This run uses the ASAP7 PDK with modified .lib files. The gates' delay, capacitance and power values were changed, so the results differ from those of the original ASAP7. The other PDK files (.lef, .gds, wire RC) are unchanged.

==> config.mk <==
export PLATFORM = asap7
export DESIGN_NAME = win_trap_ctrl
export DESIGN_NICKNAME = d
export VERILOG_FILES = /design/src/rtl/win_trap_ctrl.sv
export SDC_FILE = /design/constraint.sdc
export NUM_CORES = 1
export LEC_CHECK = 0
export BC_NLDM_LIB_FILES = /design/modified/asap7sc7p5t_AO_RVT_FF_nldm_211120.lib /design/modified/asap7sc7p5t_INVBUF_RVT_FF_nldm_220122.lib /design/modified/asap7sc7p5t_OA_RVT_FF_nldm_211120.lib /design/modified/asap7sc7p5t_SIMPLE_RVT_FF_nldm_211120.lib /design/modified/asap7sc7p5t_SEQ_RVT_FF_nldm_220123.lib
export BUFFER_PORTS_ARGS = -buffer_cell BUFx2_ASAP7_75t_R
export CORE_AREA = 1 1 7 7.2
export CORNER = BC
export DETAILED_ROUTE_END_ITERATION = 10
export DIE_AREA = 0 0 8 8.2
export PLACE_DENSITY = 0.83
export SETUP_SLACK_MARGIN = 15.0
export SKIP_LAST_GASP = 1
export SLEW_MARGIN = 20
export SYNTH_ARGS = -nofsm -noshare
export SYNTH_HDL_FRONTEND = slang
export SYNTH_SLANG_ARGS = --single-unit
==> constraint.sdc <==
# times in ps, capacitances in fF
create_clock -name clk -period 170 [get_ports clk]
set_input_delay 8.5 -clock clk [delete_from_list [all_inputs] [get_ports clk]]
set_output_delay 8.5 -clock clk [all_outputs]
set_load 0.5 [all_outputs]
==> src/rtl/win_trap_ctrl.sv <==
// Trap/tag controller: decodes issued ops into tag, window and trap-instruction events,
// tracks register-window occupancy and holds prioritised traps on a req/ack handshake.
module win_trap_ctrl #(
  parameter int DATA_W = 32,
  parameter int TAG_W  = 4,
  parameter int NWIN   = 8
) (
  input  logic              clk,
  input  logic              rst_n,
  input  logic              in_valid,
  output logic              in_ready,
  input  logic [8:0]        in_op,
  input  logic [DATA_W-1:0] in_busA,
  input  logic [DATA_W-1:0] in_busB,
  input  logic              tag_en,
  input  logic [3:0]        trap_mask,
  output logic              out_valid,
  output logic              out_skip,
  output logic              trap_req,
  output logic [2:0]        trap_cause,
  output logic [2:0]        trap_code,
  input  logic              trap_ack,
  output logic [((NWIN > 1) ? $clog2(NWIN) : 1)-1:0] win_cnt
);

  localparam int CW = (NWIN > 1) ? $clog2(NWIN) : 1;
  localparam logic [CW-1:0] WIN_MAX = CW'(NWIN - 1);

  localparam logic [2:0] CL_CALL   = 3'b001;
  localparam logic [2:0] CL_RET    = 3'b010;
  localparam logic [2:0] CL_TRAPI  = 3'b011;
  localparam logic [2:0] CL_TAGCHK = 3'b100;
  localparam logic [2:0] CL_TAGCMP = 3'b101;

  localparam logic [2:0] CAUSE_NONE  = 3'd0;
  localparam logic [2:0] CAUSE_TAG   = 3'd1;
  localparam logic [2:0] CAUSE_POV   = 3'd2;
  localparam logic [2:0] CAUSE_UNF   = 3'd3;
  localparam logic [2:0] CAUSE_TRAPI = 3'd4;

  typedef enum logic {ST_IDLE, ST_TRAP} state_t;

  state_t          state, state_nxt;
  logic [2:0]      cause_nxt, code_nxt, cause_sel;
  logic [CW-1:0]   win_nxt;
  logic            vld_p1_nxt, skip_p1_nxt;
  logic            vld_p1, skip_p1;

  // Window count moves by one and never wraps; masked POV/UNF rely on this saturation.
  function automatic logic [CW-1:0] win_step(input logic [CW-1:0] w,
                                             input logic up, input logic dn);
    if (up)      return (w == WIN_MAX) ? w : w + 1'b1;
    else if (dn) return (w == '0) ? w : w - 1'b1;
    else         return w;
  endfunction

  logic [2:0]       op_cls, op_code;
  logic [TAG_W-1:0] tag_a, tag_b;
  logic             is_call, is_ret, is_skip;
  logic             cond_tag, cond_pov, cond_unf, cond_trapi;
  logic             unused_bits;

  assign op_cls  = in_op[8:6];
  assign op_code = in_op[2:0];
  assign tag_a   = in_busA[DATA_W-1 -: TAG_W];
  assign tag_b   = in_busB[DATA_W-1 -: TAG_W];
  assign unused_bits = ^{in_op[5:3], in_busA[DATA_W-TAG_W-1:0], in_busB[DATA_W-TAG_W-1:0]};

  assign is_call = (op_cls == CL_CALL);
  assign is_ret  = (op_cls == CL_RET);
  assign is_skip = (op_cls == CL_TRAPI) && (op_code == 3'd0);

  assign cond_tag   = tag_en && (((op_cls == CL_TAGCHK) && (tag_a != '0)) ||
                                 ((op_cls == CL_TAGCMP) && (tag_a != tag_b)));
  assign cond_pov   = is_call && (win_cnt == WIN_MAX);
  assign cond_unf   = is_ret && (win_cnt == '0);
  assign cond_trapi = (op_cls == CL_TRAPI) && (op_code != 3'd0);

  // Classes are exclusive, so this chain selects at most one live cause.
  always_comb begin
    cause_sel = CAUSE_NONE;
    if (cond_tag && trap_mask[0])        cause_sel = CAUSE_TAG;
    else if (cond_pov && trap_mask[1])   cause_sel = CAUSE_POV;
    else if (cond_unf && trap_mask[2])   cause_sel = CAUSE_UNF;
    else if (cond_trapi && trap_mask[3]) cause_sel = CAUSE_TRAPI;
  end

  always_comb begin
    state_nxt   = state;
    cause_nxt   = trap_cause;
    code_nxt    = trap_code;
    win_nxt     = win_cnt;
    vld_p1_nxt  = 1'b0;
    skip_p1_nxt = 1'b0;
    case (state)
      ST_IDLE: begin
        if (in_valid) begin
          if (cause_sel != CAUSE_NONE) begin
            state_nxt = ST_TRAP;
            cause_nxt = cause_sel;
            code_nxt  = (cause_sel == CAUSE_TRAPI) ? op_code : 3'd0;
          end else begin
            vld_p1_nxt  = 1'b1;
            skip_p1_nxt = is_skip;
            win_nxt     = win_step(win_cnt, is_call, is_ret);
          end
        end
      end
      ST_TRAP: begin
        if (trap_ack) begin
          state_nxt = ST_IDLE;
          cause_nxt = CAUSE_NONE;
          code_nxt  = 3'd0;
          // The handler spilled (POV) or filled (UNF) one window before acking.
          win_nxt   = win_step(win_cnt, trap_cause == CAUSE_UNF, trap_cause == CAUSE_POV);
        end
      end
      default: state_nxt = ST_IDLE;
    endcase
  end

  // Stage p1: registered result of the issue edge
  always_ff @(posedge clk) begin
    if (!rst_n) begin
      state      <= ST_IDLE;
      trap_cause <= CAUSE_NONE;
      trap_code  <= 3'd0;
      win_cnt    <= '0;
      vld_p1     <= 1'b0;
      skip_p1    <= 1'b0;
    end else begin
      state      <= state_nxt;
      trap_cause <= cause_nxt;
      trap_code  <= code_nxt;
      win_cnt    <= win_nxt;
      vld_p1     <= vld_p1_nxt;
      skip_p1    <= skip_p1_nxt;
    end
  end

  assign trap_req  = (state == ST_TRAP);
  assign in_ready  = (state == ST_IDLE);
  assign out_valid = vld_p1;
  assign out_skip  = skip_p1;

endmodule

==> asap7_excerpts/config.mk <==
# From asap7/config.mk (excerpt)
# The design's config.mk overrides what is set with ?=.
export DONT_USE_CELLS          = *x1p*_ASAP7* *xp*_ASAP7*
export DONT_USE_CELLS          += SDF* ICG*
export IO_PLACER_H             ?= M4
export IO_PLACER_V             ?= M5
export MIN_ROUTING_LAYER       ?= M2
export MIN_CLK_ROUTING_LAYER   ?= M4
export MAX_ROUTING_LAYER       ?= M7
==> asap7_excerpts/tech.lef <==
# From asap7/lef/asap7_tech_1x_201209.lef (excerpt)
LAYER M1
  TYPE ROUTING ;
  DIRECTION VERTICAL ;
  PITCH 0.036 ;
  WIDTH 0.018 ;
END M1
LAYER M2
  TYPE ROUTING ;
  DIRECTION HORIZONTAL ;
  WIDTH 0.018 ;
  PITCH 0.045 0.036 ;
END M2
LAYER M3
  TYPE ROUTING ;
  DIRECTION VERTICAL ;
  PITCH 0.036 ;
  WIDTH 0.018 ;
END M3
LAYER M4
  TYPE ROUTING ;
  DIRECTION HORIZONTAL ;
  PITCH 0.048 ;
  WIDTH 0.024 ;
END M4
LAYER M5
  TYPE ROUTING ;
  DIRECTION VERTICAL ;
  PITCH 0.048 ;
  WIDTH 0.024 ;
END M5
LAYER M6
  TYPE ROUTING ;
  DIRECTION HORIZONTAL ;
  PITCH 0.064 ;
  WIDTH 0.032 ;
END M6
LAYER M7
  TYPE ROUTING ;
  DIRECTION VERTICAL ;
  PITCH 0.064 ;
  WIDTH 0.032 ;
  TYPE ROUTING ;
  DIRECTION VERTICAL ;
END M7
# From asap7/lef/asap7sc7p5t_28_R_1x_220121a.lef (excerpt)
SITE asap7sc7p5t
  CLASS CORE ;
  SIZE 0.054 BY 0.270 ;
END asap7sc7p5t
==> asap7_excerpts/setRC.tcl <==
# From asap7/setRC.tcl (excerpt)
# Resistance in kohm and capacitance in fF, per um of wire. Final timing uses extracted values instead.
set_layer_rc -layer M2 -resistance 4.62311E-02 -capacitance 1.84542E-01
set_layer_rc -layer M3 -resistance 3.63251E-02 -capacitance 1.53955E-01
set_layer_rc -layer M4 -resistance 2.03083E-02 -capacitance 1.89434E-01
set_layer_rc -layer M5 -resistance 1.93005E-02 -capacitance 1.71593E-01
set_layer_rc -layer M6 -resistance 1.18619E-02 -capacitance 1.76146E-01
set_layer_rc -layer M7 -resistance 1.25311E-02 -capacitance 1.47030E-01
set_wire_rc -signal -resistance 3.23151E-02 -capacitance 1.73323E-01
set_wire_rc -clock -resistance 5.13971E-02 -capacitance 1.44549E-01
==> asap7_excerpts/modified/cells.lib <==
/* modified .lib: these are not the original PDK's values */
/* An excerpt, not the whole library; the values are the modified ones that the flow read. It holds,
   for a selection of cell families, the type with the most total area after synthesis (run 1). Some
   cells of the worst setup path after layout (run 1) are included. Some of that path's arcs have
   their delay table, with only the index points near the path's slews and loads. The other tables
   are samples, cut to their first index points. Units and nominal conditions, the same in each
   file, are given once. Everything else is left out. */
/* /design/modified/asap7sc7p5t_AO_RVT_FF_nldm_211120.lib (modified) */
library (asap7sc7p5t_AO_RVT_FF_nldm_211120) {
  delay_model : table_lookup;
  capacitive_load_unit (1,ff);
  leakage_power_unit : "1pW";
  time_unit : "1ps";
  voltage_unit : "1V";
  nom_voltage : 0.77;
  lu_table_template (delay_template_7x7_x1) {
    variable_1 : input_net_transition;
    variable_2 : total_output_net_capacitance;
  }
  power_lut_template (power_template_7x7_x1) {
    variable_1 : input_transition_time;
    variable_2 : total_output_net_capacitance;
  }
  cell (AOI211x1_ASAP7_75t_R) {
    area : 0.17496;
    leakage_power () {
      value : 63.7355;
    }
    pin (Y) {
      direction : output;
      function : "(!A1 * !B * !C) + (!A2 * !B * !C)";
      timing () {
        related_pin : "A2";
        timing_sense : negative_unate;
        timing_type : combinational;
        cell_rise (delay_template_7x7_x1) {
          index_1 ("5, 10");
          index_2 ("0.72, 1.44");
          values ( \
            "10.0118, 13.0063", \
            "11.0136, 14.0387" \
          );
        }
      }
      internal_power () {
        related_pin : "C";
        when : "(!A1 * !A2 * !B)";
        rise_power (power_template_7x7_x1) {
          index_1 ("5, 10, 20");
          index_2 ("0.72, 1.44");
          values ( \
            "0.30009, 0.305323", \
            "0.293397, 0.29695", \
            "0.292053, 0.293625" \
          );
        }
      }
    }
    pin (A1) {
      direction : input;
      capacitance : 0.943243;
      rise_capacitance : 0.934313;
      fall_capacitance : 0.943243;
    }
    pin (A2) {
      direction : input;
      capacitance : 1.02691;
      rise_capacitance : 1.01062;
      fall_capacitance : 1.02691;
    }
    pin (B) {
      direction : input;
      capacitance : 1.00433;
      rise_capacitance : 0.987525;
      fall_capacitance : 1.00433;
    }
    pin (C) {
      direction : input;
      capacitance : 1.09147;
      rise_capacitance : 1.09147;
      fall_capacitance : 1.08977;
    }
  }
}
/* /design/modified/asap7sc7p5t_INVBUF_RVT_FF_nldm_220122.lib (modified) */
library (asap7sc7p5t_INVBUF_RVT_FF_nldm_211120) {
  lu_table_template (delay_template_7x7_x1) {
    variable_1 : input_net_transition;
    variable_2 : total_output_net_capacitance;
  }
  cell (BUFx3_ASAP7_75t_R) {
    area : 0.08748;
    pin (Y) {
      direction : output;
      function : "A";
      timing () {
        related_pin : "A";
        timing_sense : positive_unate;
        timing_type : combinational;
        cell_fall (delay_template_7x7_x1) {
          index_1 ("10, 20, 40");
          index_2 ("1.44, 2.88");
          values ( \
            "9.51455, 10.6266", \
            "11.6427, 12.7521", \
            "14.8053, 16.0035" \
          );
        }
      }
    }
    pin (A) {
      direction : input;
      capacitance : 0.943178;
      rise_capacitance : 0.942978;
      fall_capacitance : 0.943178;
    }
  }
  cell (BUFx6f_ASAP7_75t_R) {
    area : 0.1458;
    leakage_power () {
      value : 268.758;
    }
    pin (Y) {
      direction : output;
      function : "A";
    }
    pin (A) {
      direction : input;
      capacitance : 1.8131;
      rise_capacitance : 1.8131;
      fall_capacitance : 1.80828;
    }
  }
  cell (INVx1_ASAP7_75t_R) {
    area : 0.04374;
    leakage_power () {
      value : 41.0964;
    }
    pin (Y) {
      direction : output;
      function : "!A";
    }
    pin (A) {
      direction : input;
      capacitance : 0.635856;
      rise_capacitance : 0.635821;
      fall_capacitance : 0.635856;
    }
  }
  cell (INVx2_ASAP7_75t_R) {
    area : 0.05832;
    pin (Y) {
      direction : output;
      function : "!A";
      timing () {
        related_pin : "A";
        timing_sense : negative_unate;
        timing_type : combinational;
        cell_fall (delay_template_7x7_x1) {
          index_1 ("20, 40");
          index_2 ("1.44, 2.88");
          values ( \
            "5.62227, 7.87652", \
            "7.05578, 10.1022" \
          );
        }
      }
    }
    pin (A) {
      direction : input;
      capacitance : 1.22802;
      rise_capacitance : 1.22713;
      fall_capacitance : 1.22802;
    }
  }
}
/* /design/modified/asap7sc7p5t_OA_RVT_FF_nldm_211120.lib (modified) */
library (asap7sc7p5t_OA_RVT_FF_nldm_211120) {
  lu_table_template (delay_template_7x7_x1) {
    variable_1 : input_net_transition;
    variable_2 : total_output_net_capacitance;
  }
  cell (OA21x2_ASAP7_75t_R) {
    area : 0.10206;
    leakage_power () {
      value : 156.279;
    }
    pin (Y) {
      direction : output;
      function : "(A1 * B) + (A2 * B)";
    }
    pin (A1) {
      direction : input;
      capacitance : 0.754396;
      rise_capacitance : 0.744346;
      fall_capacitance : 0.754396;
    }
    pin (A2) {
      direction : input;
      capacitance : 0.791158;
      rise_capacitance : 0.791158;
      fall_capacitance : 0.791074;
    }
    pin (B) {
      direction : input;
      capacitance : 0.776312;
      rise_capacitance : 0.776312;
      fall_capacitance : 0.767687;
    }
  }
  cell (OA31x2_ASAP7_75t_R) {
    area : 0.2187;
    pin (Y) {
      direction : output;
      function : "(A1 * B1) + (A2 * B1) + (A3 * B1)";
      timing () {
        related_pin : "A2";
        timing_sense : positive_unate;
        timing_type : combinational;
        cell_rise (delay_template_7x7_x1) {
          index_1 ("20, 40");
          index_2 ("1.44, 2.88");
          values ( \
            "16.1275, 17.969", \
            "19.4886, 21.3638" \
          );
        }
      }
    }
    pin (A1) {
      direction : input;
      capacitance : 1.19177;
      rise_capacitance : 1.16965;
      fall_capacitance : 1.19177;
    }
    pin (A2) {
      direction : input;
      capacitance : 1.19702;
      rise_capacitance : 1.17761;
      fall_capacitance : 1.19702;
    }
    pin (A3) {
      direction : input;
      capacitance : 1.4136;
      rise_capacitance : 1.4136;
      fall_capacitance : 1.41166;
    }
    pin (B1) {
      direction : input;
      capacitance : 0.67852;
      rise_capacitance : 0.67852;
      fall_capacitance : 0.669341;
    }
  }
}
/* /design/modified/asap7sc7p5t_SIMPLE_RVT_FF_nldm_211120.lib (modified) */
library (asap7sc7p5t_SIMPLE_RVT_FF_nldm_250407) {
  lu_table_template (delay_template_7x7) {
    variable_1 : input_net_transition;
    variable_2 : total_output_net_capacitance;
  }
  power_lut_template (power_template_7x7) {
    variable_1 : input_transition_time;
    variable_2 : total_output_net_capacitance;
  }
  cell (AND3x1_ASAP7_75t_R) {
    area : 0.08748;
    cell_leakage_power : 57.3892;
    leakage_power () {
      value : 57.3892;
    }
    pin (Y) {
      direction : output;
      function : "(A * B * C)";
      internal_power () {
        related_pin : "C";
        rise_power (power_template_7x7) {
          index_1 ("5, 10");
          index_2 ("0.72, 1.44, 2.88");
          values ( \
            "0.271594, 0.278969, 0.28787", \
            "0.263585, 0.270881, 0.279809" \
          );
        }
      }
    }
    pin (A) {
      direction : input;
      capacitance : 0.718654;
      rise_capacitance : 0.717664;
      fall_capacitance : 0.718654;
    }
    pin (B) {
      direction : input;
      capacitance : 0.673692;
      rise_capacitance : 0.673692;
      fall_capacitance : 0.661404;
    }
    pin (C) {
      direction : input;
      capacitance : 0.709959;
      rise_capacitance : 0.709959;
      fall_capacitance : 0.696826;
    }
  }
  cell (AND3x2_ASAP7_75t_R) {
    area : 0.10206;
    pin (Y) {
      direction : output;
      function : "(A * B * C)";
      timing () {
        related_pin : "C";
        timing_sense : positive_unate;
        timing_type : combinational;
        cell_fall (delay_template_7x7) {
          index_1 ("5, 10, 20");
          index_2 ("2.88, 5.76");
          values ( \
            "9.92791, 12.339", \
            "11.043, 13.4583", \
            "13.1233, 15.5478" \
          );
        }
      }
    }
    pin (A) {
      direction : input;
      capacitance : 0.719539;
      rise_capacitance : 0.718592;
      fall_capacitance : 0.719539;
    }
    pin (B) {
      direction : input;
      capacitance : 0.673569;
      rise_capacitance : 0.673569;
      fall_capacitance : 0.661485;
    }
    pin (C) {
      direction : input;
      capacitance : 0.71007;
      rise_capacitance : 0.71007;
      fall_capacitance : 0.697044;
    }
  }
  cell (NAND2x1_ASAP7_75t_R) {
    area : 0.08748;
    cell_leakage_power : 70.8321;
    leakage_power () {
      value : 70.8321;
    }
    pin (Y) {
      direction : output;
      function : "(!A) + (!B)";
      timing () {
        related_pin : "A";
        timing_sense : negative_unate;
        timing_type : combinational;
        cell_rise (delay_template_7x7) {
          index_1 ("5, 10");
          index_2 ("0.72, 1.44, 2.88");
          values ( \
            "6.51415, 8.19605, 11.4654", \
            "7.89094, 9.58289, 12.8745" \
          );
        }
      }
    }
    pin (A) {
      direction : input;
      capacitance : 0.971082;
      rise_capacitance : 0.971082;
      fall_capacitance : 0.940779;
    }
    pin (B) {
      direction : input;
      capacitance : 0.972495;
      rise_capacitance : 0.971046;
      fall_capacitance : 0.972495;
    }
  }
  cell (NOR2x1_ASAP7_75t_R) {
    area : 0.08748;
    cell_leakage_power : 42.2031;
    leakage_power () {
      value : 42.2031;
    }
    pin (Y) {
      direction : output;
      function : "(!A * !B)";
      timing () {
        related_pin : "A";
        timing_sense : negative_unate;
        timing_type : combinational;
        cell_rise (delay_template_7x7) {
          index_1 ("5, 10");
          index_2 ("0.72, 1.44");
          values ( \
            "4.53052, 5.7919", \
            "5.3443, 6.64594" \
          );
        }
      }
    }
    pin (A) {
      direction : input;
      capacitance : 1.06765;
      rise_capacitance : 1.0317;
      fall_capacitance : 1.06765;
    }
    pin (B) {
      direction : input;
      capacitance : 1.08211;
      rise_capacitance : 1.08211;
      fall_capacitance : 1.08019;
    }
  }
  cell (OR4x2_ASAP7_75t_R) {
    area : 0.11664;
    pin (Y) {
      direction : output;
      function : "(A) + (B) + (C) + (D)";
      timing () {
        related_pin : "D";
        timing_sense : positive_unate;
        timing_type : combinational;
        cell_fall (delay_template_7x7) {
          index_1 ("5, 10");
          index_2 ("2.88, 5.76");
          values ( \
            "29.9994, 34.5097", \
            "30.6927, 35.1993" \
          );
        }
      }
    }
    pin (A) {
      direction : input;
      capacitance : 0.860608;
      rise_capacitance : 0.860608;
      fall_capacitance : 0.859105;
    }
    pin (B) {
      direction : input;
      capacitance : 0.804301;
      rise_capacitance : 0.788978;
      fall_capacitance : 0.804301;
    }
    pin (C) {
      direction : input;
      capacitance : 0.801305;
      rise_capacitance : 0.785328;
      fall_capacitance : 0.801305;
    }
    pin (D) {
      direction : input;
      capacitance : 0.824927;
      rise_capacitance : 0.806977;
      fall_capacitance : 0.824927;
    }
  }
  cell (OR5x1_ASAP7_75t_R) {
    area : 0.11664;
    cell_leakage_power : 66.552;
    leakage_power () {
      value : 66.552;
    }
    pin (Y) {
      direction : output;
      function : "(A) + (B) + (C) + (D) + (E)";
    }
    pin (A) {
      direction : input;
      capacitance : 0.743215;
      rise_capacitance : 0.743215;
      fall_capacitance : 0.740721;
    }
    pin (B) {
      direction : input;
      capacitance : 0.684446;
      rise_capacitance : 0.66952;
      fall_capacitance : 0.684446;
    }
    pin (C) {
      direction : input;
      capacitance : 0.681821;
      rise_capacitance : 0.66617;
      fall_capacitance : 0.681821;
    }
    pin (D) {
      direction : input;
      capacitance : 0.682353;
      rise_capacitance : 0.665487;
      fall_capacitance : 0.682353;
    }
    pin (E) {
      direction : input;
      capacitance : 0.73576;
      rise_capacitance : 0.71782;
      fall_capacitance : 0.73576;
    }
  }
  cell (XOR2x2_ASAP7_75t_R) {
    area : 0.16038;
    cell_leakage_power : 227.117;
    leakage_power () {
      value : 227.117;
    }
    pin (Y) {
      direction : output;
      function : "(A * !B) + (!A * B)";
      timing () {
        related_pin : "A";
        timing_sense : non_unate;
        timing_type : combinational;
        cell_rise (delay_template_7x7) {
          index_1 ("5, 10");
          index_2 ("1.44, 2.88");
          values ( \
            "15.0214, 16.7025", \
            "15.9756, 17.6594" \
          );
        }
      }
    }
    pin (A) {
      direction : input;
      capacitance : 1.13524;
      rise_capacitance : 1.04734;
      fall_capacitance : 1.13524;
    }
    pin (B) {
      direction : input;
      capacitance : 1.23318;
      rise_capacitance : 1.23318;
      fall_capacitance : 1.22573;
    }
  }
}
/* /design/modified/asap7sc7p5t_SEQ_RVT_FF_nldm_220123.lib (modified) */
library (asap7sc7p5t_SEQ_RVT_FF_nldm_220123) {
  lu_table_template (delay_template_7x7) {
    variable_1 : input_net_transition;
    variable_2 : total_output_net_capacitance;
  }
  power_lut_template (passive_power_template_7x1) {
    variable_1 : input_transition_time;
  }
  cell (DFFHQNx1_ASAP7_75t_R) {
    area : 0.2916;
    leakage_power () {
      value : 292.354;
    }
    pin (QN) {
      direction : output;
      function : "IQN";
    }
    pin (CLK) {
      direction : input;
      capacitance : 0.647292;
      rise_capacitance : 0.641637;
      fall_capacitance : 0.647292;
      internal_power () {
        when : "(!D * !QN)";
        fall_power (passive_power_template_7x1) {
          index_1 ("5, 10, 20");
          values ( \
            "0.919722, 0.912298, 0.905691" \
          );
        }
      }
    }
    pin (D) {
      direction : input;
      capacitance : 0.770474;
      rise_capacitance : 0.770474;
      fall_capacitance : 0.767877;
    }
    ff (IQN,IQNN) {
      clocked_on : "CLK";
      next_state : "!D";
    }
  }
  cell (DFFHQNx2_ASAP7_75t_R) {
    area : 0.30618;
    pin (QN) {
      direction : output;
      function : "IQN";
      timing () {
        related_pin : "CLK";
        timing_sense : non_unate;
        timing_type : rising_edge;
        cell_rise (delay_template_7x7) {
          index_1 ("5, 10, 20");
          index_2 ("5.76, 11.52");
          values ( \
            "41.4698, 49.7896", \
            "42.8029, 51.1311", \
            "44.9554, 53.2745" \
          );
        }
      }
    }
    pin (CLK) {
      direction : input;
      capacitance : 0.647229;
      rise_capacitance : 0.641595;
      fall_capacitance : 0.647229;
    }
    pin (D) {
      direction : input;
      capacitance : 0.770726;
      rise_capacitance : 0.770726;
      fall_capacitance : 0.768096;
    }
    ff (IQN,IQNN) {
      clocked_on : "CLK";
      next_state : "!D";
    }
  }
}
# results with the modified .lib
Use of the excerpt's cells after synthesis (run 1)

Cells by type:

| cell                          | count | area of all instances (µm²) |
|---|---|---|
| DFFHQNx1                      | 12    | 3.499 |
| AOI211x1                      | 7     | 1.225 |
| AND3x1                        | 12    | 1.050 |
| OA21x2                        | 10    | 1.021 |
| XOR2x2                        | 5     | 0.802 |
| OA31x2                        | 3     | 0.656 |
| INVx1                         | 14    | 0.612 |
| OR5x1                         | 3     | 0.350 |
| BUFx6f                        | 2     | 0.292 |
| NOR2x1                        | 3     | 0.262 |
| INVx2                         | 3     | 0.175 |
| NAND2x1                       | 2     | 0.175 |
| OR4x2                         | 1     | 0.117 |
| types not in the excerpt (17) | 31    | 3.397 |
| total                         | 108   | 13.632 |

Cell delays on the worst setup path of the routed design (run 1)

Extracted parasitics: loads include the wires, and delays are computed at the effective capacitance, not at the whole load.

Path kind: flip-flop to flip-flop
Launch clock arrival: 21.7 ps

Arcs:

| cell     | pins      | edges        | wire delay to the input (ps) | input slew (ps) | fanout | load (fF) | arc delay (ps) |
|---|---|---|---|---|---|---|---|
| DFFHQNx2 | CLK to QN | rise to rise | 0.0                          | 13.0            | 8      | 6.85      | 44.6 |
| INVx2    | A to Y    | rise to fall | 1.3                          | 28.4            | 2      | 1.78      | 6.8 |
| AND3x1   | C to Y    | fall to fall | 0.1                          | 8.6             | 2      | 1.94      | 10.2 |
| AND3x2   | C to Y    | fall to fall | 0.2                          | 8.0             | 3      | 3.34      | 10.8 |
| OR4x2    | D to Y    | fall to fall | 0.2                          | 7.6             | 4      | 4.82      | 33.1 |
| BUFx3    | A to Y    | fall to fall | 0.7                          | 19.3            | 2      | 2.47      | 12.2 |
| AOI211x1 | A2 to Y   | fall to rise | 0.2                          | 5.5             | 1      | 1.25      | 12.3 |
| OA31x2   | A2 to Y   | rise to rise | 0.1                          | 22.5            | 1      | 0.81      | 15.7 |

Arrival time: 170.2 ps
Data required time: 186.9 ps
Slack: 16.7 ps

# results with the modified .lib
==> summary.md, run 1 <==
| Metric | Value |
|---|---|
| Area grow syn2layout | 35.72% |
| Die Y | 8.200 µm |
| First-pass GRT wire length | around 500 µm |
| DRT antenna net count | 0 |
| Initial DRC count | between 40 and 50 |
| Via count | 1161 |
| Buffers plus inverters on the worst setup path | 2 |
| Xor/xnor share of the synthesized area | 5.882% |
| Library cells used by synthesis | 30 |
| Drt first pass iters | 2 |
| CTS H-tree depth | 1 |
| Core box area | 35.28 µm² |
| Cell Chain, Critical Path | INVx2, AND3x1, AND3x2, OR4x2, BUFx3, AOI211x1, OA31x2 |
| Final worst slack | between 15 and 20 ps |
| Startpoint Class | flip-flop |
| Max incr delay on CP | approximately 45 ps |
| Yosys top cell by area | DFFHQNx1 |
| Max Slew Vio Count | 0 |
| #FFs+latches synth | 12 |
| Fillcell total | between 150 and 200 |
| Cell Area, Placed | 17.50 µm² |
| WS Path Type | flip-flop to flip-flop |
| Pleak | 15.22 nW |
| R2R setup slack | 17 ps |
| Final hold vios | 0 |
| Maximum fanout along the worst path | 8 |
| Clock Latency Late Sink | 22 ps |
| Syn nets | 190 |
| Adder-Cell Fraction of Synth Area | 0% |
| Design Area, Final | 18.50 µm² |
| Largest net degree at the start of global routing | 14 |
| Required @ worst endpoint | roughly 190 ps |
| Worst path top cell family by delay | simple AND/OR/NAND/NOR gates |
| Most common library cell in the layout ignoring fill and taps | BUFx2 |
| Die width | 8 µm |
| RSZ-0062 raised after global routing | yes |
| Simple logic cell fraction of the synthesized area | 29.20% |
| Worst vdd ir | 0.003938 V |
| Compound-Gate Fraction of Synth Area | 30.27% |
| Synth area leaders | DFFHQNx1 26%, AOI211x1 9.0%, AND3x1 7.7%, OA21x2 7.5%, XOR2x2 5.9% |
| # IOs | 95 |
| IO Port Bufs | 35 |
| Reg clk slew, reported paths | 14 ps |
| Hold Path Origin | in_op[1] |
| Clock buffer depth | 2 |
| Slew headroom | 89.86% |
| Register area | 3.543 µm² |
| Clock skew | 1.680 ps |
| Gp weighted congestion | 0.4843 |
| Tcrit/Tclk final | between 90% and 100% |
| Final Net Count | 237 |
| DP Worst Slack | 5.482 ps |
| Cells after Synth | 108 |
| Syn avg cell area | 0.1262 µm² |
| Hold Path End | trap_code[1] |
| Vias in the first global route | between 1000 and 1500 |
| Status | finished clean |
| DR DRC count | 0 |
| Arrival time worst endpoint | between 150 and 200 ps |
| Antenna diode count | 0 |
| FMAX | 6.522 GHz |
| Global route overflow | 0 |
| Fin Setup TNS | 0 ps |
| Vias per cell | between 5 and 6 |
| CTS tree | done |
| Largest family of logic cells by synthesized area | compound AO/OA/AOI/OAI gates |
| Clk sink count | 12 |
| Yosys top cell area share | between 20 and 30% |
| Die area | 65.60 µm² |
| R2r worst-path depth | 7 |
| Worst hold path class | primary input to flip-flop |
| Row count | 22 |
| Routed wire length | 300 µm |
| CTS Buf Count | 3 |
| Synth warn | 1 |
| Max-Cap Viols | 0 |
| Slowest cell on crit path | DFFHQNx2 |
| Clk root buf | BUFx2 |
| PD cells | 15970 mW/mm² |
| Tot GR Track Use | 5.889% |
| Initial Utilization | 38.64% |
| FF-to-FF End | win_cnt[0] |
| CP Capture Type | flip-flop |
| Worst r2r src | win_cnt[1] |
| Total chip power | 0.2956 mW |
| Setup violators final | 0 |
| Share of layout cells above drive strength 1 | 57.14% |
| Mapped Area | 13.63 µm² |
| Worst Tran Pin Value | 32.45 ps |
| DR WL/cell | 1.515 µm |
| Multi-input logic area | 8.923 µm² |
| Dpl hpwl | ~250 µm |
| Commonest cells after routing, fill and taps aside | 40 x BUFx2, 14 x INVx1, 11 x AND3x1 |
| Proportion of synthesized chip area in sequential cells | 25.67% |
| WHS Path Cells | 3 |
| Final worst path period need | 153.3 ps |
cell families (layout without fill, tap and decap cells):
group | count (synthesis) | count (layout)
compound gates | 29 | 29
xor+xnor | 5 | 5
buf+inv | 21 | 67
flops | 12 | 12
simple gates | 41 | 41
layer usage:
layer / global-route usage (%) / routed length [µm] / up-vias
M5: 2.644 / 15 / 0
M1: - / - / 483
M4: 2.273 / 33 / 15
M2: 11.05 / 101 / 592
M6: 0 / 0 / 0
M7: 0 / 0 / -
M3: 12.71 / 150 / 71
registers in the layout, summed over array words and instances (netlist names):
register,count
out_skip,1
trap_req,1
win_cnt,3
trap_cause,3
trap_code,3
out_valid,1
synth_stat cells, drive strengths merged:
| cell | n |
|---|---|
| OR5 | 3 |
| NOR3 | 1 |
| XOR2 | 5 |
| OA31 | 3 |
| NAND2 | 2 |
| AO21 | 2 |
| NOR2 | 3 |
| AOI22 | 1 |
| OR3 | 3 |
| OR4 | 2 |
| OR2 | 1 |
| AOI21 | 2 |
| DFFHQN | 12 |
| OA21 | 10 |
| AOI211 | 7 |
| AO221 | 1 |
| AOI221 | 2 |
| OAI21 | 1 |
| AND2 | 8 |
| AND4 | 4 |
| INV | 17 |
| AND5 | 2 |
| BUF | 4 |
| AND3 | 12 |
tightest hold or removal path, delay by kind of cell:
kind,cells,cell delay [ps]
AND/OR/NAND/NOR,1,6
AO/OA/AOI/OAI,1,11
buffers and inverters,1,8
final cells by class:
type	instances	area share (%)
clock buffers	4	2.128
inverters	17	4.255
multi-input cells	75	48.23
flip-flops and latches	12	19.15
well taps	44	6.935
repair buffers	46	19.31
worst max path at each step:
| stage | from | endpoint | cells past startpoint |
|---|---|---|---|
| final | win_cnt[1] | win_cnt[0] | 7 |
| after global routing | win_cnt[1] | win_cnt[0] | 7 |
| after floorplan | win_cnt[1] | win_cnt[0] | 7 |
| after CTS | win_cnt[2] | trap_code[2] | 7 |
| after global placement | win_cnt[2] | win_cnt[2] | 6 |
| after detailed placement | win_cnt[2] | win_cnt[2] | 6 |
where the power goes:
part           switching, mW  internal [mW]
clock                 0.0438         0.0493
combinational         0.0328         0.0299
sequential           0.00175          0.138
total                 0.0783          0.217
repair_timing:
| item | in CTS | in global routing |
|---|---|---|
| setup endpoints to repair | 9 | 8 |
| hold buffers | 2 | 0 |
| hold endpoints to repair | 2 | 0 |
| pin swaps | 1 | 2 |
| setup buffers | 3 | 1 |
| gates resized for setup | 0 | 3 |
through the flow:
stage	hold slack, ps	utilization [%]	std cells
4_1_cts	1.120	51.86	197
5_1_grt	0.1552	52.44	198
6_report	1.122	52.44	198
2_1_floorplan	10.68	-	108
3_5_place_dp	22.47	49.59	188
3_3_place_gp	22.17	49.59	188
Note: power is estimated with default switching activity, not from simulation.
==> run 2: changes to the inputs <==
==> constraint.sdc (replaced) <==
# times in ps, capacitances in fF
create_clock -name clk -period 150 [get_ports clk]
set_input_delay 7.5 -clock clk [delete_from_list [all_inputs] [get_ports clk]]
set_output_delay 7.5 -clock clk [all_outputs]
set_load 0.5 [all_outputs]
# results with the modified .lib
==> summary.md, run 2 (synthesized netlist as in run 1, its figures left out) <==
| Metric | Value |
|---|---|
| Final worst path period need | 151.0 ps |
| Clock skew | 2.211 ps |
| Slowest cell on crit path | DFFHQNx1 |
| CP Capture Type | flip-flop |
| Initial DRC count | 21 |
| Die Y | 8.200 µm |
| Final hold vios | 0 |
| CTS H-tree depth | 1 |
| Largest net degree at the start of global routing | 14 |
| First-pass GRT wire length | 538 µm |
| Final Net Count | 253 |
| Worst vdd ir | between 0.004 and 0.005 V |
| Failing checks | setup timing |
| DP Worst Slack | -1.770 ps |
| Reg clk slew, reported paths | 15 ps |
| Drt first pass iters | 4 |
| Commonest cells after routing, fill and taps aside | 43 x BUFx2, 19 x BUFx3, 13 x INVx1 |
| Routed wire length | 321 µm |
| Most common library cell in the layout ignoring fill and taps | BUFx2 |
| Via count | between 1000 and 1500 |
| Fillcell total | 190 |
| # IOs | between 90 and 100 |
| Row count | 22 |
| Initial Utilization | 38.64% |
| IO Port Bufs | 35 |
| Antenna diode count | 0 |
| Core box area | between 30 and 40 µm² |
| Max incr delay on CP | 37 ps |
| RSZ-0062 raised after global routing | yes |
| Startpoint Class | flip-flop |
| Maximum fanout along the worst path | 8 |
| Gp weighted congestion | between 0.5 and 0.6 |
| Cell Chain, Critical Path | INVx2, AND4x1, AOI21x1, OR3x2, AOI221x1, OA31x2 |
| Status | complete, but fails checks |
| Tcrit/Tclk final | 100.6% |
| Vias per cell | 5.925 |
| Global route overflow | 0 |
| Area grow syn2layout | 48.67% |
| Worst Tran Pin Value | around 53 ps |
| Clk root buf | BUFx2 |
| Arrival time worst endpoint | 167 ps |
| Pleak | 17.58 nW |
| DR WL/cell | ~1.5 µm |
| Clk sink count | 12 |
| Final worst slack | -0.9528 ps |
| Vias in the first global route | about 1300 |
| Worst hold path class | primary input to flip-flop |
| Tot GR Track Use | 6.260% |
| Max-Cap Viols | 0 |
| WS Path Type | flip-flop to flip-flop |
| Die area | 65.60 µm² |
| Required @ worst endpoint | 166 ps |
| Max Slew Vio Count | 0 |
| Slew headroom | 83.46% |
| Clock buffer depth | 2 |
| CTS Buf Count | 3 |
| Dpl hpwl | 258 µm |
| CTS tree | done |
| Setup violators final | 1 |
| Die width | ~8 µm |
| Clock Latency Late Sink | 23 ps |
| DR DRC count | 0 |
| Hold_ws | 0.2560 ps |
| Biggest regs | trap_cause x3, trap_code x3, win_cnt x3 |
| PD cells | 17130 mW/mm² |
| DRT antenna net count | 0 |
| FMAX | 6.625 GHz |
| Share of layout cells above drive strength 1 | around 64% |
[run 2: layout make-up]
cell class	count	area [µm²]	share of cell area, %
tap	44	1.283	6.331
multi-input combinational	75	9.185	45.32
sequential	12	3.558	17.55
inverter	17	0.8311	4.101
timing repair buffer	62	5.016	24.75
clock buffer	4	0.3937	1.942
[run 2: path summary, 6_finish.rpt]
check / startpoint / end / slack (ps) / cells past startpoint
setup reg to reg: trap_cause[1] / win_cnt[0] / -1 / 6
setup / recovery: trap_cause[1] / win_cnt[0] / -1 / 6
hold reg to reg: trap_code[1] / trap_code[1] / 41 / 2
hold / removal: rst_n / trap_code[2] / 0.3 / 2
[run 2: per-stage QoR]
step / util [%] / instance area (µm²) / cells / power [mW] / TNS [ps]
finish: 57.44 / 20.27 / 214 / 0.3473 / -0.9528
global route: 57.44 / 20.27 / 214 / 0.3532 / -6.536
CTS: 56.07 / 19.79 / 210 / 0.3458 / 0
detailed placement: 52.31 / 18.46 / 197 / 0.2342 / -1.770
global placement: 52.31 / 18.46 / 197 / 0.2328 / 0
floorplan: - / 13.78 / 108 / 0.2068 / -0.9243
[run 2: timing repair]
item                                    4_1_cts  5_1_grt
endpoints found under the setup margin       11       11
endpoints found under the hold margin         5        0
hold buffers                                  5        0
resized for setup                             5        4
pin swaps                                     6        7
setup buffers                                 3        4
gates cloned                                  1        0
[run 2: worst max-delay path, delay by kind of cell (launching register included)]
kind	cells	cell delay (ps)
AO/OA/AOI/OAI	3	51
buffers and inverters	1	8
flip-flops	1	37
AND/OR/NAND/NOR	2	46
[run 2: routing by layer]
layer / up-vias / routed length (µm) / track usage (%)
M6: 0 / 0 / 0
M7: - / 0 / 0
M4: 13 / 29 / 1.904
M5: 0 / 13 / 2.644
M2: 668 / 121 / 12.96
M3: 73 / 157 / 12.95
M1: 514 / - / -
[run 2: power breakdown]
| group | total [mW] | leakage (nW) | switching [mW] | internal, mW |
|---|---|---|---|---|
| logic | 0.0806 | 13.1 | 0.0408 | 0.0398 |
| clock network | 0.108 | 0.291 | 0.0523 | 0.0560 |
| registers | 0.158 | 4.18 | 0.00199 | 0.156 |
| total | 0.347 | 17.6 | 0.0951 | 0.252 |
==> run 3: changes to the inputs <==
==> constraint.sdc (replaced) <==
# times in ps, capacitances in fF
create_clock -name clk -period 150 [get_ports clk]
set_input_delay 0 -clock clk [delete_from_list [all_inputs] [get_ports clk]]
set_output_delay 0 -clock clk [all_outputs]
set_load 0.5 [all_outputs]
# results with the modified .lib
==> summary.md, run 3 (synthesized netlist as in run 1, its figures left out) <==
| Metric | Value |
|---|---|
| Wl on M2 | 119 µm |
| Die area | 65.60 µm² |
| IO Port Bufs | 35 |
| Most common library cell in the layout ignoring fill and taps | BUFx2 |
| First-pass GRT wire length | around 550 µm |
| R2r worst-path depth | 7 |
| Vias per cell | slightly below 6 |
| Commonest cells after routing, fill and taps aside | 47 x BUFx2, 16 x BUFx3, 15 x INVx1 |
| Clock skew | 1.810 ps |
| WS Path Type | flip-flop to flip-flop |
| Fillcell total | about 170 |
| CP Capture Type | flip-flop |
| FMAX | 6.717 GHz |
| Antenna diode count | 0 |
| Die width | 8 µm |
| DP Worst Slack | -3.693 ps |
| Share of layout cells above drive strength 1 | 63.37% |
| PD cells | 15750 mW/mm² |
| Tot GR Track Use | 6.447% |
| Final worst slack | 1.132 ps |
| Startpoint Class | flip-flop |
| Clock Latency Late Sink | 22 ps |
| Required @ worst endpoint | 167 ps |
| CTS tree | done |
| Slew headroom | 83.52% |
| Core box area | ~35 µm² |
| Total chip power | between 0.3 and 0.4 mW |
| FF-to-FF End | win_cnt[0] |
| Reg clk slew, reported paths | 14 ps |
| Register area | 3.558 µm² |
| Initial Utilization | 38.64% |
| M3 routed WL | 184 µm |
| Row count | 22 |
| Max-Cap Viols | 0 |
| Arrival time worst endpoint | around 170 ps |
| Internal power | 0.2279 mW |
| CTS H-tree depth | 1 |
| DRT antenna net count | 0 |
| Clk root buf | BUFx2 |
| Final Net Count | 255 |
| Max Slew Vio Count | 0 |
| Area grow syn2layout | 49.63% |
| Drt first pass iters | 2 |
| Worst Tran Pin Value | between 50 and 60 ps |
| Via count | ~1300 |
| Switch Pwr | 0.09335 mW |
| Hold Path Origin | in_op[1] |
| Worst r2r src | win_cnt[0] |
| Logic pwr share | 26.9% |
| Vias in the first global route | 1302 |
| WHS Path Cells | 4 |
| Hold Path End | trap_code[1] |
| Clk sink count | 12 |
| Pleak | 17.46 nW |
| Sw Ratio | around 29% |
| Multi-input logic area | ~9.3 µm² |
| Largest net degree at the start of global routing | 14 |
| Setup violators final | 0 |
| Maximum fanout along the worst path | 6 |
| Routed wire length | roughly 350 µm |
| DR DRC count | 0 |
| Dpl hpwl | between 200 and 300 µm |
| DR WL/cell | around 1.6 µm |
| Final hold vios | 0 |
| Status | finished clean |
| Worst hold path class | primary input to flip-flop |
| Initial DRC count | 35 |
| Clock buffer depth | 2 |
| Reg power frac | 49.4% |
| RSZ-0062 raised after global routing | yes |
| Tcrit/Tclk final | 99.25% |
| WL M4 | 33 µm |
| Die Y | between 8 and 9 µm |
| Worst vdd ir | 0.004184 V |
| Final worst path period need | 148.9 ps |
| Biggest regs | trap_cause x3, trap_code x3, win_cnt x3 |
| Global route overflow | 0 |
| CTS Buf Count | 3 |
| Gp weighted congestion | 0.5142 |
| R2R setup slack | between 1 and 1.5 ps |
| # IOs | 95 |
| Clk pwr share | about a quarter |
-- run 3: changes by cell type in the layout (fill, tap and decap cells not counted) --
cell | previous run | this run
BUFx3 | 19 | 16
INVx2 | 3 | 2
BUFx8 | 1 | 0
INVx1 | 13 | 15
BUFx6f | 3 | 4
BUFx2 | 43 | 47
AND3x4 | 0 | 1
AND3x2 | 2 | 1
-- run 3: layer usage --
layer	vias to the layer above	share of wire, %	track usage (%)
M1	518	-	-
M2	649	34	12.85
M3	79	53	14.17
M4	15	9.4	1.781
M5	0	3.7	2.379
M6	0	0	0
M7	-	0	0
-- run 3: cell type report --
| type | instances | area share [%] |
|---|---|---|
| Clock buffer | 3 | 1.072 |
| Clock inverter | 1 | 0.2144 |
| Inverter | 17 | 4.003 |
| Multi-Input combinational cell | 75 | 45.53 |
| Sequential cell | 12 | 17.44 |
| Tap cell | 44 | 6.290 |
| Timing Repair Buffer | 64 | 25.45 |
-- run 3: worst max-delay path by stage --
| stage | startpoint | end | slack (ps) | cells after the start |
|---|---|---|---|---|
| after detailed placement | trap_req | win_cnt[1] | -4 | 6 |
| after global routing | win_cnt[0] | win_cnt[0] | -2 | 7 |
| after floorplan | win_cnt[1] | trap_cause[2] | -0.4 | 7 |
| after CTS | trap_req | win_cnt[0] | 4 | 6 |
| final | win_cnt[0] | win_cnt[0] | 1 | 7 |
| after global placement | trap_req | win_cnt[1] | 1 | 6 |
-- run 3: worst max-delay path, cell delays in order (launching register included) --
cell and delay, ps:
DFFHQNx2 44, INVx2 7, AND3x1 9, AND3x2 9
OR4x2 30, BUFx6f 12, AOI221x1 15, OA31x2 15
-- run 3: stage by stage --
stage | instances | util [%] | setup TNS, ps | hold slack [ps] | cell area, µm²
detailed placement | 195 | 51.82 | -4.810 | 13.89 | 18.28
floorplan | 108 | - | -0.9243 | 2.182 | 13.78
finish | 216 | 57.81 | 0 | 1.399 | 20.40
global route | 216 | 57.81 | -2.188 | 1.928 | 20.40
CTS | 214 | 56.16 | 0 | 0.6794 | 19.81
global placement | 195 | 51.82 | 0 | 13.93 | 18.28
-- run 3: what timing repair did --
action                                  4_1_cts  5_1_grt
pin swaps                                     7        5
resized for setup                             3        6
endpoints found under the setup margin       11       12
gates cloned                                  0        1
endpoints found under the hold margin        10        0
setup buffers                                 6        1
hold buffers                                  9        0
-- run 3: power groups by stage --
stage / Sequential (mW) / Clock [mW] / Combinational [mW]
final: 0.159 / 0.0763 / 0.0863
after global routing: 0.159 / 0.0790 / 0.0893
after CTS: 0.159 / 0.0755 / 0.0795
after detailed placement: 0.164 / 0 / 0.0697
after global placement: 0.164 / 0 / 0.0684
after floorplan: 0.163 / 0 / 0.0439
